===== src/rtl/sr_latch_monitor.sv =====
// sr_latch_monitor: clocked checker for a NAND SR latch.
// Samples the active-low S/R inputs and the latch outputs Q/P and keeps its own
// model of the latch. After each input change it waits SETTLE cycles, then
// compares every cycle and counts compares and failures in saturating counters.
// Optional feature: define SR_MON_FORBID_CHECK_EN so that each entry into
// S=R=0 pulses FORBID and counts as an error.
module sr_latch_monitor #(
   parameter int unsigned SETTLE = 2,  // legal 1..15
   parameter int unsigned CNT_W  = 8
) (
   input  logic             CLK,
   input  logic             RST,
   input  logic             S,
   input  logic             R,
   input  logic             Q,
   input  logic             P,
   output logic             EXP_Q,
   output logic             EXP_P,
   output logic             VALID,
   output logic             MISMATCH,
   output logic             FORBID,
   output logic [CNT_W-1:0] ERR_CNT,
   output logic [CNT_W-1:0] CHK_CNT
);

   localparam logic [3:0]       SettleLoad = 4'(SETTLE - 1);
   localparam logic [CNT_W-1:0] CntMax     = '1;
   localparam logic [CNT_W-1:0] CntOne     = CNT_W'(1);

   typedef enum logic [1:0] {
      StUnknown,
      StSettle,
      StCheck
   } state_e;

   state_e           state_q, state_d;
   logic [3:0]       cnt_q, cnt_d;
   logic             s_prev_q, r_prev_q;
   logic             exp_q_q, exp_q_d;
   logic             exp_p_q, exp_p_d;
   logic             valid_q, valid_d;
   logic             mismatch_q, mismatch_d;
   logic             forbid_q, forbid_d;
   logic [CNT_W-1:0] err_q, err_d;
   logic [CNT_W-1:0] chk_q, chk_d;

   logic change;
   logic do_cmp;
   logic fail;
   logic forbid_entry;

   // Latch model: next expected outputs from the sampled S/R and previous sample.
   always_comb begin
      change  = ({S, R} != {s_prev_q, r_prev_q});
      exp_q_d = exp_q_q;
      exp_p_d = exp_p_q;
      valid_d = valid_q;
      case ({S, R})
         2'b01: begin
            exp_q_d = 1'b1;
            exp_p_d = 1'b0;
            valid_d = 1'b1;
         end
         2'b10: begin
            exp_q_d = 1'b0;
            exp_p_d = 1'b1;
            valid_d = 1'b1;
         end
         2'b00: begin
            exp_q_d = 1'b1;
            exp_p_d = 1'b1;
            valid_d = 1'b1;
         end
         default: begin
            // Release of both inputs straight out of 0,0 races; outcome unknown.
            if (!s_prev_q && !r_prev_q) begin
               exp_q_d = 1'b0;
               exp_p_d = 1'b0;
               valid_d = 1'b0;
            end
         end
      endcase
   end

   // Settle FSM: any change restarts the window; compare once it has elapsed.
   always_comb begin
      state_d = state_q;
      cnt_d   = cnt_q;
      do_cmp  = 1'b0;
      if (change) begin
         if (valid_d) begin
            state_d = StSettle;
            cnt_d   = SettleLoad;
         end else begin
            state_d = StUnknown;
            cnt_d   = '0;
         end
      end else begin
         case (state_q)
            StSettle: begin
               if (cnt_q == 4'd0) begin
                  state_d = StCheck;
                  do_cmp  = 1'b1;
               end else begin
                  cnt_d = cnt_q - 4'd1;
               end
            end
            StCheck: do_cmp = 1'b1;
            default: ;
         endcase
      end
   end

   // Compare result, forbidden-entry flag and saturating counters.
   always_comb begin
      fail       = do_cmp && ({Q, P} != {exp_q_q, exp_p_q});
      mismatch_d = fail;
`ifdef SR_MON_FORBID_CHECK_EN
      forbid_entry = change && !S && !R;
`else
      forbid_entry = 1'b0;
`endif
      forbid_d = forbid_entry;
      chk_d    = chk_q;
      err_d    = err_q;
      if (do_cmp && (chk_q != CntMax)) begin
         chk_d = chk_q + CntOne;
      end
      // A change and a compare never share an edge, so at most one increment.
      if ((fail || forbid_entry) && (err_q != CntMax)) begin
         err_d = err_q + CntOne;
      end
   end

   // State registers with asynchronous reset.
   always_ff @(posedge CLK or posedge RST) begin
      if (RST) begin
         state_q    <= StUnknown;
         cnt_q      <= '0;
         s_prev_q   <= 1'b1;
         r_prev_q   <= 1'b1;
         exp_q_q    <= 1'b0;
         exp_p_q    <= 1'b0;
         valid_q    <= 1'b0;
         mismatch_q <= 1'b0;
         forbid_q   <= 1'b0;
         err_q      <= '0;
         chk_q      <= '0;
      end else begin
         state_q    <= state_d;
         cnt_q      <= cnt_d;
         s_prev_q   <= S;
         r_prev_q   <= R;
         exp_q_q    <= exp_q_d;
         exp_p_q    <= exp_p_d;
         valid_q    <= valid_d;
         mismatch_q <= mismatch_d;
         forbid_q   <= forbid_d;
         err_q      <= err_d;
         chk_q      <= chk_d;
      end
   end

   assign EXP_Q    = exp_q_q;
   assign EXP_P    = exp_p_q;
   assign VALID    = valid_q;
   assign MISMATCH = mismatch_q;
   assign FORBID   = forbid_q;
   assign ERR_CNT  = err_q;
   assign CHK_CNT  = chk_q;

endmodule

===== config.mk =====
export PLATFORM = ihp-sg13g2
export DESIGN_NAME = sr_latch_monitor
export DESIGN_NICKNAME = d
export VERILOG_FILES = /design/src/rtl/sr_latch_monitor.sv
export SDC_FILE = /design/constraint.sdc
export NUM_CORES = 1
export LEC_CHECK = 0
export ABC_AREA = 1
export BUFFER_PORTS_ARGS = -buffer_cell sg13g2_buf_2
export CAP_MARGIN = 20
export CORE_AREA = 25 25 94 97
export DETAILED_ROUTE_END_ITERATION = 12
export DIE_AREA = 0 0 119 122
export HOLD_SLACK_MARGIN = 0.12
export PLACE_DENSITY = 0.79
export SLEW_MARGIN = 30
export SYNTH_ARGS = -nofsm -noshare
export SYNTH_HDL_FRONTEND = slang
export SYNTH_SLANG_ARGS = --single-unit
export TNS_END_PERCENT = 5

===== constraint.sdc =====
create_clock -name CLK -period 1.3 [get_ports CLK]
set_input_delay 0.26 -clock CLK [delete_from_list [all_inputs] [get_ports CLK]]
set_output_delay 0.26 -clock CLK [all_outputs]
set_load 0.005 [all_outputs]

# --- Yosys cells after proc, flatten, opt, wreduce, memory -nomap -nowiden ---
# Cells that the tools add are included.
op_classes:
  addsub: 3
  n_mux: 16
  n_eq_ne: 9
  n_reduce_logical: 17
ops:
  columns: ["operator", "n"]
  rows:
  - ["adder 8 x 1 -> 8 bit (second input constant)", 2]
  - ["!= test 8 bit (second input constant)", 2]
  - ["two-way mux 4 bit", 3]
  - ["two-way mux 1 bit", 7]
  - ["two-way mux 2 bit", 3]
  - ["one-hot mux 1 bit (2 select lines)", 3]
  - ["nonzero test 3 bit", 2]
  - ["== test 2 x 1 -> 1 bit (second input constant)", 2]
  - ["== test 2 bit (second input constant)", 2]
  - ["logical AND 1 bit", 4]
  - ["zero test 4 bit", 1]
  - ["!= test 2 bit", 2]
  - ["AND reduction 2 bit", 2]
  - ["nonzero test 2 bit", 2]
  - ["OR reduction 2 bit", 2]
  - ["subtractor 4 x 1 -> 4 bit (second input constant)", 1]
  - ["OR reduction 3 bit", 1]
  - ["zero test 1 bit", 2]
  - ["zero test 2 bit", 1]
  - ["!= test 2 bit (second input constant)", 1]
word_totals:
  inputBits: 6
  register_bits: 28
  word_cells: 55
  out_inout_bits: 21

# --- Depth between registers and ports, before layout ---
# Gate-level depths: netlist of run 1.
logic_depth:
  ltp_word: 6
  mapped_depth: 8
  depth_no_buf: 8

# --- Worst setup path before layout of run 1 ---
# OpenSTA, ideal clock, no wires.
synth_timing:
  path_type: "input-to-reg"
  start: "input port S"
  end: "register err_q[0], in the netlist ERR_CNT[0]"
  arrival_time_ps: 935
  required_ps: 1180
  path_buffers: 0
  path_slack_ps: 245
  path_stages: 6
  setup_ps: 120
  cell_sequence: "xor2_1 > nand2_2 > nor3_2 > nand2_2 > nand2_1 > nand2_1"
synth_via:
  elab_chain_len: 4
synth_rtl:
  columns: ["element", "line", "source"]
  rows:
  - ["start: declaration", "13", "input logic S,"]
  - ["!= test 2 bit", "54", "change = ({S, R} != {s_prev_q, r_prev_q});"]
  - ["two-way mux 1 bit", "90", "if (change) begin"]
  - ["logical AND 1 bit", "116", "fail = do_cmp && ({Q, P} != {exp_q_q, exp_p_q});"]
  - ["net fail", "49", "logic fail;"]
  - ["logical AND 1 bit", "130", "if ((fail || forbid_entry) && (err_q != CntMax)) begin"]
  - ["end signal: assignment", "159", "err_q <= err_d;"]
  - ["end: declaration", "44", "logic [CNT_W-1:0] err_q, err_d;"]
# The timed path passes the listed nets, and every way through them passes these cells.
# A chain may end at the register's enable or synchronous reset.

# --- Final worst setup path of run 1 ---
layout_timing:
  start: "register chk_q[1], in the netlist CHK_CNT[1]"
  end: "register chk_q[3], in the netlist CHK_CNT[3]"
layout_via:
  elab_chain_len: 2
  word_cells_on_any_way: 3
  cone_classes: "add/sub (1); eq/ne (1); reduce/logical (1)"
layout_rtl:
  columns: ["element", "line", "source"]
  rows:
  - ["start: declaration", "45", "logic [CNT_W-1:0] chk_q, chk_d;"]
  - ["start signal: assignment", "160", "chk_q <= chk_d;"]
  - ["parallel branches: the longest is 2 deep, another holds adder 8 x 1 -> 8 bit", null, null]
# Parallel ways; which one is timed is not known.

==> results of run 1 <==
## power by group
group / switching [W] / internal [W]
combinational: 0.000149 / 0.000151
sequential: 0.0000846 / 0.00130
clock: 0.000164 / 0.0000776
## kinds of logic after synthesis
logic type,Yosys count
AO/OA/AOI/OAI,10
XOR/XNOR,12
buffers and inverters,17
flip-flops,28
other,1
AND/OR/NAND/NOR,90
## registers in the layout (all words and copies together), names as in the netlist
| register | flops |
|---|---|
| state_q | 2 |
| EXP_P | 1 |
| s_prev_q | 1 |
| CHK_CNT | 8 |
| MISMATCH | 1 |
| ERR_CNT | 8 |
| cnt_q | 4 |
| EXP_Q | 1 |
| VALID | 1 |
| r_prev_q | 1 |
## path summary, 6_finish.rpt
path                            start         end  slack (ps)
setup / recovery           CHK_CNT[1]  CHK_CNT[3]         120
hold / removal                      S    s_prev_q         190
setup reg to reg           CHK_CNT[1]  CHK_CNT[3]         120
hold reg to reg              cnt_q[3]    cnt_q[2]         320
max in group asynchronous         RST    cnt_q[1]         660
min in group asynchronous         RST    MISMATCH         360
## layout make-up
| type | instances | share of cell area |
|---|---|---|
| clock buffers | 5 | 0.01567 |
| inverters | 15 | 0.02884 |
| multi-input cells | 112 | 0.3655 |
| flip-flops and latches | 28 | 0.4759 |
| tie cells | 1 | 0.002508 |
| repair buffers | 38 | 0.1116 |
## layer usage
| metal | GRT usage | part of all wire | routed length, um | vias to the layer above |
|---|---|---|---|---|
| Metal5 | 0 | 0 | 0 | - |
| Metal4 | 0 | 0.015 | 63 | 0 |
| Metal3 | 0.06513 | 0.45 | 1850 | 13 |
| Metal2 | 0.1076 | 0.54 | 2215 | 471 |
| Metal1 | - | - | - | 610 |
## layout by cell type (no fill, tap or decap)
cell       n
nand2_1   39
buf_2     31
dfrbpq_1  25
nand3_1   20
inv_1     14
buf_1     12
xor2_1     8
nor2_1     6
nor2_2     4
o21ai_1    4
nand2_2    4
a21oi_1    4
nor3_1     4
xnor2_1    4
dfrbpq_2   3
nor2b_2    3
nor3_2     2
nand4_1    2
nor2b_1    2
a21o_1     2
inv_2      1
or3_1      1
and2_1     1
nand2b_1   1
nand3b_1   1
tielo      1
## synthesized netlist by cell type (all sizes together)
master	number
a21o	2
a21oi	4
and2	1
xnor2	4
dfrbpq	28
nand2	43
buf	2
o21ai	4
tielo	1
inv	15
nand4	2
nand2b	1
nor2b	5
nand3	20
xor2	8
nor2	10
nor3	6
nand3b	1
or3	1
## through the flow
| stage | hold WS (ps) | setup slack (ps) |
|---|---|---|
| 6_report | 190.1 | 124.3 |
| 5_1_grt | 169.0 | -13.34 |
| 4_1_cts | 179.5 | 68.45 |
| 3_5_place_dp | 299.7 | 102.7 |
| 3_3_place_gp | 284.9 | 172.1 |
| 2_1_floorplan | 268.0 | 245.3 |
## timing repair
item,CTS,global route
endpoints found under the setup margin,0,14
setup buffers,0,1
gates resized for setup,0,4
==> results.py, run 1 <==
metrics = {
    "run_status": {
        "status": "complete, no violations",
    },
    "setup_path": {
        "cp_max_fo": 7,
        "slowest_stage": "dfrbpq_2",
        "max_stage_delay_ps": 230,
        "crit_arrival_ps": 1270,
        "crit_chain": "nand3_1, nor2b_2, nand3_1, nor2_2, nand2_2, nand2_2, nand2_1, nand2_1",
        "path_delay_family": "simple AND/OR/NAND/NOR gates",
        "critPathLaunchType": "flip-flop",
        "required_ps": 1400,
        "reg2reg_depth": 8,
        "cp_num_buf_inv": 0,
        "path_depth": 8,
        "cp-end-kind": "flip-flop",
        "critPathKind": "reg2reg",
    },
    "synthesis": {
        "synth.top_cell.area_share": 0.5427,
        "synth_nets": 164,
        "synthDistinctLibCells": 24,
        "synth_comb_area_leader": "simple AND/OR/NAND/NOR gates",
        "synth.mux.area_fraction": 0,
        "syn_area_mm2": 0.002527,
        "synth_compound_area_frac": 0.03877,
        "synth_cells": 158,
        "ys_ff_latch": 28,
        "synth_xor_xnor_area_share": 0.06892,
        "ys_warn_count": 1,
        "synth_area_per_cell_um2": 16.00,
        "synthTopCellsByArea": "dfrbpq_1, nand2_1, nand3_1",
        "seq_area_frac_synth": 0.5427,
        "synth_area_leader_cell": "dfrbpq_1",
        "synthSimpleGateAreaFrac": 0.3080,
    },
    "floorplanning": {
        "die_w_um": 119,
        "die_h_um": 122,
        "taps": 0,
        "die_area_mm2": 0.01452,
        "core_mm2": 0.004638,
        "ios": 27,
        "initial_core_util": 0.5450,
        "rows": 18,
    },
    "global_routing": {
        "grt_pass1_vias": 1106,
        "grt_antenna_before_repair": 0,
        "grtUsageTotal": 0.04176,
        "overflow": 0,
        "grt_pass1_wl_um": 6667,
        "grt_max_degree": 9,
    },
    "clocking": {
        "cts_tree": "built",
        "clock_sinks": 28,
        "htreeDepth": 2,
        "cts_hold_buf": 0,
        "cts_max_path_buffers": 2,
        "numCtsBuffers": 5,
        "path_clk_slew_ps": 80,
        "cts-root-buf": "buf_2",
        "clock_latency_ps": 200,
    },
    "drt": {
        "wl_per_cell_um": 20.74,
        "firstDrtPassIters": 4,
        "vias": 1094,
        "ant_nets": 0,
        "drt-initial-drc-count": 90,
        "drt-total-wl_um": 4128,
        "vias_per_cell": 5.497,
        "drc": 0,
    },
    "power": {
        "power.total_w": 0.001924,
        "powerDensity_mw_per_mm2": 665.0,
        "p_leak_nw": 119.4,
        "ir_drop_mv": 5.172,
    },
    "finish": {
        "utilization": 0.6240,
        "area_delta_synth_final_pct": 14.50,
        "layout-drive-gt1-share": 0.2412,
        "fillers": 252,
        "nNetsFinal": 207,
        "multi_input_area_mm2": 0.001058,
        "n_antenna_cell": 0,
        "final-seq-area_mm2": 0.001377,
        "final_cells": 199,
        "fin_area_mm2": 0.002894,
    },
    "sta": {
        "max_slew_margin": 0.9104,
        "worstMarginPinSlew_ps": 224.6,
        "hold_viol_final": 0,
        "max_freq_ghz": 0.8506,
        "drv_fanout": 0,
        "timing.final.max_slew_violations": 0,
        "rsz0062_at_grt": "true",
        "fin_crit_ps": 1176,
        "clock_skew_ps": 11.94,
        "setup-tns-final_ps": 0,
        "fin_crit_sh": 0.9044,
        "setup_viol": 0,
    },
    "hold_path": {
        "min_path_type": "in2reg",
        "holdPathStages": 2,
    },
    "run": {
        "cap_violations": 0,
    },
    "placement": {
        "post-place-cells": 193,
        "place.gp.congestion": 0.4978,
        "portBuffers": 25,
        "dp_hpwl_um": 3245,
        "dpl_cell_area_mm2": 0.002829,
    },
}
Note: power is estimated with default switching activity, not from simulation.
==> run 2: changes to the inputs <==
CELL_PAD_IN_SITES_DETAIL_PLACEMENT = 1   (was unset)
CELL_PAD_IN_SITES_GLOBAL_PLACEMENT = 1   (was unset)
CORE_AREA = 25 25 112 98   (was 25 25 94 97)
DIE_AREA = 0 0 137 123   (was 0 0 119 122)
PLACE_DENSITY = unset   (was 0.79)
PLACE_DENSITY_LB_ADDON = 0.1   (was unset)
==> run 2 against run 1 <==
Maximum frequency rose by 1.4%. Final cell count rose by 1.0%. Global-route usage fell by 0.15 points. Register-to-register slack improved by 20 ps. Hold slack improved by 20 ps. Clock-buffer cell count did not move. Combinational power rose by 7.7%. Final area rose by 1.0%. Core utilization fell by 13 points. Critical path type unchanged. Largest cell class unchanged. Largest power group unchanged.
==> results.py, run 2 (synthesized netlist as in run 1, its figures left out) <==
metrics = {
    "global_routing": {
        "grt_pass1_vias": 1245,
        "grtUsageTotal": 0.04023,
        "grt_pass1_wl_um": 7696,
        "grt_max_degree": 9,
        "grt_antenna_before_repair": 0,
        "overflow": 0,
    },
    "sta": {
        "drv_fanout": 0,
        "fin_crit_ps": 1159,
        "timing.final.max_slew_violations": 0,
        "hold_viol_final": 0,
        "setup-tns-final_ps": 0,
        "setup_slack_ps": 140.5,
        "clock_skew_ps": 4.592,
        "worst_hold_slack_ps": 209.9,
        "max_freq_ghz": 0.8625,
        "max_slew_margin": 0.9128,
        "worstMarginPinSlew_ps": 218.7,
        "rsz0062_at_grt": "false",
        "fin_crit_sh": 0.8919,
        "setup_viol": 0,
    },
    "drt": {
        "ant_nets": 0,
        "wl_metal4_um": 11,
        "routed-wl-metal3_um": 2097,
        "drt-metal2-wl_um": 2749,
        "firstDrtPassIters": 4,
        "vias": 1173,
        "vias_per_cell": 5.836,
        "drc": 0,
        "drt-total-wl_um": 4858,
        "drt-initial-drc-count": 56,
        "wl_per_cell_um": 24.17,
    },
    "clocking": {
        "cts_hold_buf": 0,
        "clock_sinks": 28,
        "clock_latency_ps": 200,
        "cts-root-buf": "buf_4",
        "cts_tree": "built",
        "path_clk_slew_ps": 50,
        "cts_max_path_buffers": 2,
        "numCtsBuffers": 5,
        "htreeDepth": 2,
    },
    "power": {
        "switching_share": 0.2122,
        "ir_drop_mv": 3.996,
        "powerDensity_mw_per_mm2": 692.1,
        "p_sw_w": 0.0004292,
        "p_int_w": 0.001594,
        "p_clk_frac": 0.161,
        "p_leak_nw": 177.5,
        "p_comb_frac": 0.160,
        "pwr-share-seq": 0.679,
    },
    "finish": {
        "layout-drive-gt1-share": 0.2189,
        "final_common_cell": "nand2_1",
        "n_antenna_cell": 0,
        "fillers": 418,
        "nNetsFinal": 209,
        "area_delta_synth_final_pct": 15.65,
        "utilization": 0.4972,
        "most-common-layout-cells": "nand2_1, dfrbpq_1, buf_2",
    },
    "floorplanning": {
        "initial_core_util": 0.4299,
        "core_mm2": 0.005879,
        "taps": 0,
        "die_area_mm2": 0.01685,
        "die_w_um": 137,
        "die_h_um": 123,
        "ios": 27,
        "rows": 18,
    },
    "setup_path": {
        "critPathLaunchType": "flip-flop",
        "critPathKind": "reg2reg",
        "cp-end-kind": "flip-flop",
        "crit_arrival_ps": 1240,
        "required_ps": 1380,
        "cp_max_fo": 7,
    },
    "placement": {
        "place.gp.congestion": 0.4786,
        "portBuffers": 25,
        "post-place-ws_ps": 81.73,
        "dp_hpwl_um": 3816,
    },
    "hold_path": {
        "min_path_type": "in2reg",
    },
    "run": {
        "cap_violations": 0,
    },
    "run_status": {
        "status": "complete, no violations",
    },
}
run 2: cell types whose count changed in the layout (fill, tap and decap cells not counted):
cell	delta
nor3_2	-1
buf_1	+2
dfrbpq_1	+3
buf_2	-5
nor3_1	+1
dfrbpq_2	-3
buf_4	+5
run 2: path summary, 6_finish.rpt:
check                      startpoint  depth (start not counted)  slack, ps         end
min in group asynchronous         RST                          2        400  state_q[0]
min                                 R                          2        210    r_prev_q
min reg2reg                ERR_CNT[7]                          1        310  ERR_CNT[7]
max in group asynchronous         RST                          3        620  ERR_CNT[2]
max reg2reg                CHK_CNT[1]                          8        140  CHK_CNT[6]
max                        CHK_CNT[1]                          8        140  CHK_CNT[6]
run 2: power groups by stage:
stage	registers [W]	clock network, W	logic, W
2_1_floorplan	0.00138	0	0.000179
3_3_place_gp	0.00138	0	0.000311
3_5_place_dp	0.00139	0	0.000330
4_1_cts	0.00138	0.000339	0.000332
5_1_grt	0.00139	0.000375	0.000369
6_report	0.00137	0.000326	0.000323
run 2: through the flow:
stage	power [W]	std cells	area, um2
final	0.002023	201	2923
after global routing	0.002130	201	2923
after CTS	0.002046	198	2899
after floorplan	0.001564	158	2527
after global placement	0.001694	193	2827
after detailed placement	0.001722	193	2827
run 2: area by class of cell:
class,instances,area [um2],share of cell area
Inverter,15,83.46,0.02855
Clock buffer,5,72.58,0.02483
Multi-Input combinational cell,112,1051,0.3594
Sequential cell,28,1372,0.4693
Timing Repair Buffer,40,337.5,0.1155
Tie cell,1,7.258,0.002483
run 2: routing by layer:
layer / global-route usage / part of all wire / vias to the layer above
Metal4: 0 / 0.0023 / 0
Metal2: 0.1034 / 0.57 / 550
Metal5: 0 / 0 / -
Metal3: 0.06213 / 0.43 / 7
Metal1: - / - / 616
run 2: what timing repair did:
item	in CTS	in global routing
setup buffers	0	3
resized for setup	0	1
endpoints found under the setup margin	0	12
run 2: critical path, cell delays in order, from the launching register on:
cell,delay (ps)
dfrbpq_1,240
nand3_1,140
nor2b_2,110
nand3_1,140
nor2_2,110
nand2_2,100
nand2_2,90
nand2_1,60
nand2_1,50
==> run 3: changes to the inputs <==
SETUP_SLACK_MARGIN = 0.5   (was unset)
==> run 3 against run 2 <==
Setup slack gained 100 ps. Wire length grew 13%. Maximum frequency grew 9.5%. First-iteration DRC count shrank 21%. Clock skew is essentially flat. Global-route usage grew 0.32 points. Sequential power is essentially flat. Core utilization grew 4.9 points. Clock-buffer cell count grew 3.
==> results.py, run 3 (synthesized netlist as in run 1, its figures left out) <==
metrics = {
    "run_status": {
        "status": "complete, no violations",
    },
    "global_routing": {
        "overflow": 0,
        "grt_pass1_vias": 1340,
        "grtUsageTotal": 0.04340,
        "grt_max_degree": 9,
        "grt_pass1_wl_um": 8517,
        "grt_antenna_before_repair": 0,
    },
    "finish": {
        "final_common_cell": "buf_1",
        "layout-drive-gt1-share": 0.2468,
        "nNetsFinal": 240,
        "area_delta_synth_final_pct": 27.06,
        "fillers": 415,
        "n_antenna_cell": 0,
        "most-common-layout-cells": "buf_1, nand2_1, buf_2",
        "final_cells": 235,
    },
    "drt": {
        "drt-initial-drc-count": 44,
        "drt-metal2-wl_um": 3307,
        "drt-total-wl_um": 5506,
        "firstDrtPassIters": 4,
        "vias_per_cell": 5.311,
        "wl_per_cell_um": 23.43,
        "ant_nets": 0,
        "drc": 0,
        "wl_metal4_um": 28,
        "routed-wl-metal3_um": 2170,
        "vias": 1248,
        "highest_layer": "Metal4",
    },
    "power": {
        "p_leak_nw": 158.0,
        "p_int_w": 0.001695,
        "power.total_w": 0.002163,
        "p_comb_frac": 0.195,
        "p_clk_frac": 0.165,
        "powerDensity_mw_per_mm2": 673.4,
        "p_sw_w": 0.0004674,
        "pwr-share-seq": 0.640,
        "switching_share": 0.2162,
        "ir_drop_mv": 5.298,
    },
    "clocking": {
        "clock_latency_ps": 200,
        "cts_max_path_buffers": 2,
        "cts_tree": "built",
        "path_clk_slew_ps": 50,
        "clock_sinks": 28,
        "cts_hold_buf": 0,
        "htreeDepth": 2,
        "cts-root-buf": "buf_4",
        "numCtsBuffers": 5,
    },
    "sta": {
        "fin_crit_ps": 1059,
        "worst_hold_slack_ps": 207.6,
        "hold_viol_final": 0,
        "drv_fanout": 0,
        "setup_viol": 0,
        "worstMarginPinSlew_ps": 249.0,
        "rsz0062_at_grt": "true",
        "timing.final.max_slew_violations": 0,
        "fin_crit_sh": 0.8146,
        "max_freq_ghz": 0.9443,
        "clock_skew_ps": 4.272,
        "setup-tns-final_ps": 0,
        "max_slew_margin": 0.9007,
    },
    "setup_path": {
        "cp_max_fo": 7,
        "cp-end-kind": "flip-flop",
        "critPathKind": "reg2reg",
        "critPathLaunchType": "flip-flop",
        "required_ps": 1380,
        "crit_arrival_ps": 1140,
    },
    "hold_path": {
        "min_path_type": "in2reg",
    },
    "floorplanning": {
        "die_area_mm2": 0.01685,
        "die_h_um": 123,
        "initial_core_util": 0.4299,
        "die_w_um": 137,
        "rows": 18,
        "ios": 27,
        "taps": 0,
        "core_mm2": 0.005879,
    },
    "placement": {
        "portBuffers": 25,
        "post-place-cells": 192,
        "place.gp.congestion": 0.4921,
        "dp_hpwl_um": 3747,
    },
    "run": {
        "cap_violations": 0,
    },
}
-- run 3: cell count changes in the layout (fill, tap and decap cells not counted), sizes merged --
cell  change
buf      +34
-- run 3: critical path: stages (launching register included) --
cell	delay, ps
dfrbpq_2	200
nor2_2	50
nand3_1	110
nor2b_2	80
nor2b_2	50
nor3_2	130
nand2_2	160
nand2_1	80
nand2_1	80
-- run 3: area by class of cell --
class,count,area (um2),area share
Sequential cell,28,1388,0.4322
Clock buffer,8,94.35,0.02938
Multi-Input combinational cell,112,1058,0.3294
Inverter,15,83.46,0.02599
Timing Repair Buffer,71,580.6,0.1808
Tie cell,1,7.258,0.002260
-- run 3: per-stage QoR --
step / util / instance area, um2 / setup WS (ps)
2_1_floorplan: - / 2538 / 265.9
3_3_place_gp: 0.4818 / 2832 / 151.2
3_5_place_dp: 0.4818 / 2832 / 128.4
4_1_cts: 0.5302 / 3117 / 296.6
5_1_grt: 0.5463 / 3211 / 130.3
6_report: 0.5463 / 3211 / 241.1
-- run 3: path summary, 6_finish.rpt --
| path | from | end | slack [ps] | cells after the start |
|---|---|---|---|---|
| hold / removal | S | s_prev_q | 210 | 2 |
| max in group asynchronous | RST | CHK_CNT[3] | 620 | 3 |
| setup reg to reg | cnt_q[2] | ERR_CNT[3] | 240 | 8 |
| setup / recovery | cnt_q[2] | ERR_CNT[3] | 240 | 8 |
| hold reg to reg | cnt_q[3] | cnt_q[3] | 300 | 2 |
| min in group asynchronous | RST | ERR_CNT[3] | 350 | 2 |
-- run 3: what timing repair did --
item,in CTS,in global routing
pin swaps,9,5
setup buffers,22,13
hold endpoints to repair,0,0
gates resized for setup,9,0
endpoints found under the setup margin,31,36
-- run 3: metal layers --
metal | up-vias | GRT usage
Metal1 | 680 | -
Metal2 | 562 | 0.1163
Metal3 | 6 | 0.06336
Metal4 | 0 | 0
Metal5 | - | 0
-- run 3: power groups by stage --
| stage | Sequential, W | Combinational [W] | Clock (W) |
|---|---|---|---|
| 2_1_floorplan | 0.00139 | 0.000180 | 0 |
| 3_3_place_gp | 0.00140 | 0.000299 | 0 |
| 3_5_place_dp | 0.00141 | 0.000305 | 0 |
| 4_1_cts | 0.00140 | 0.000336 | 0.000369 |
| 5_1_grt | 0.00140 | 0.000476 | 0.000398 |
| 6_report | 0.00138 | 0.000422 | 0.000356 |
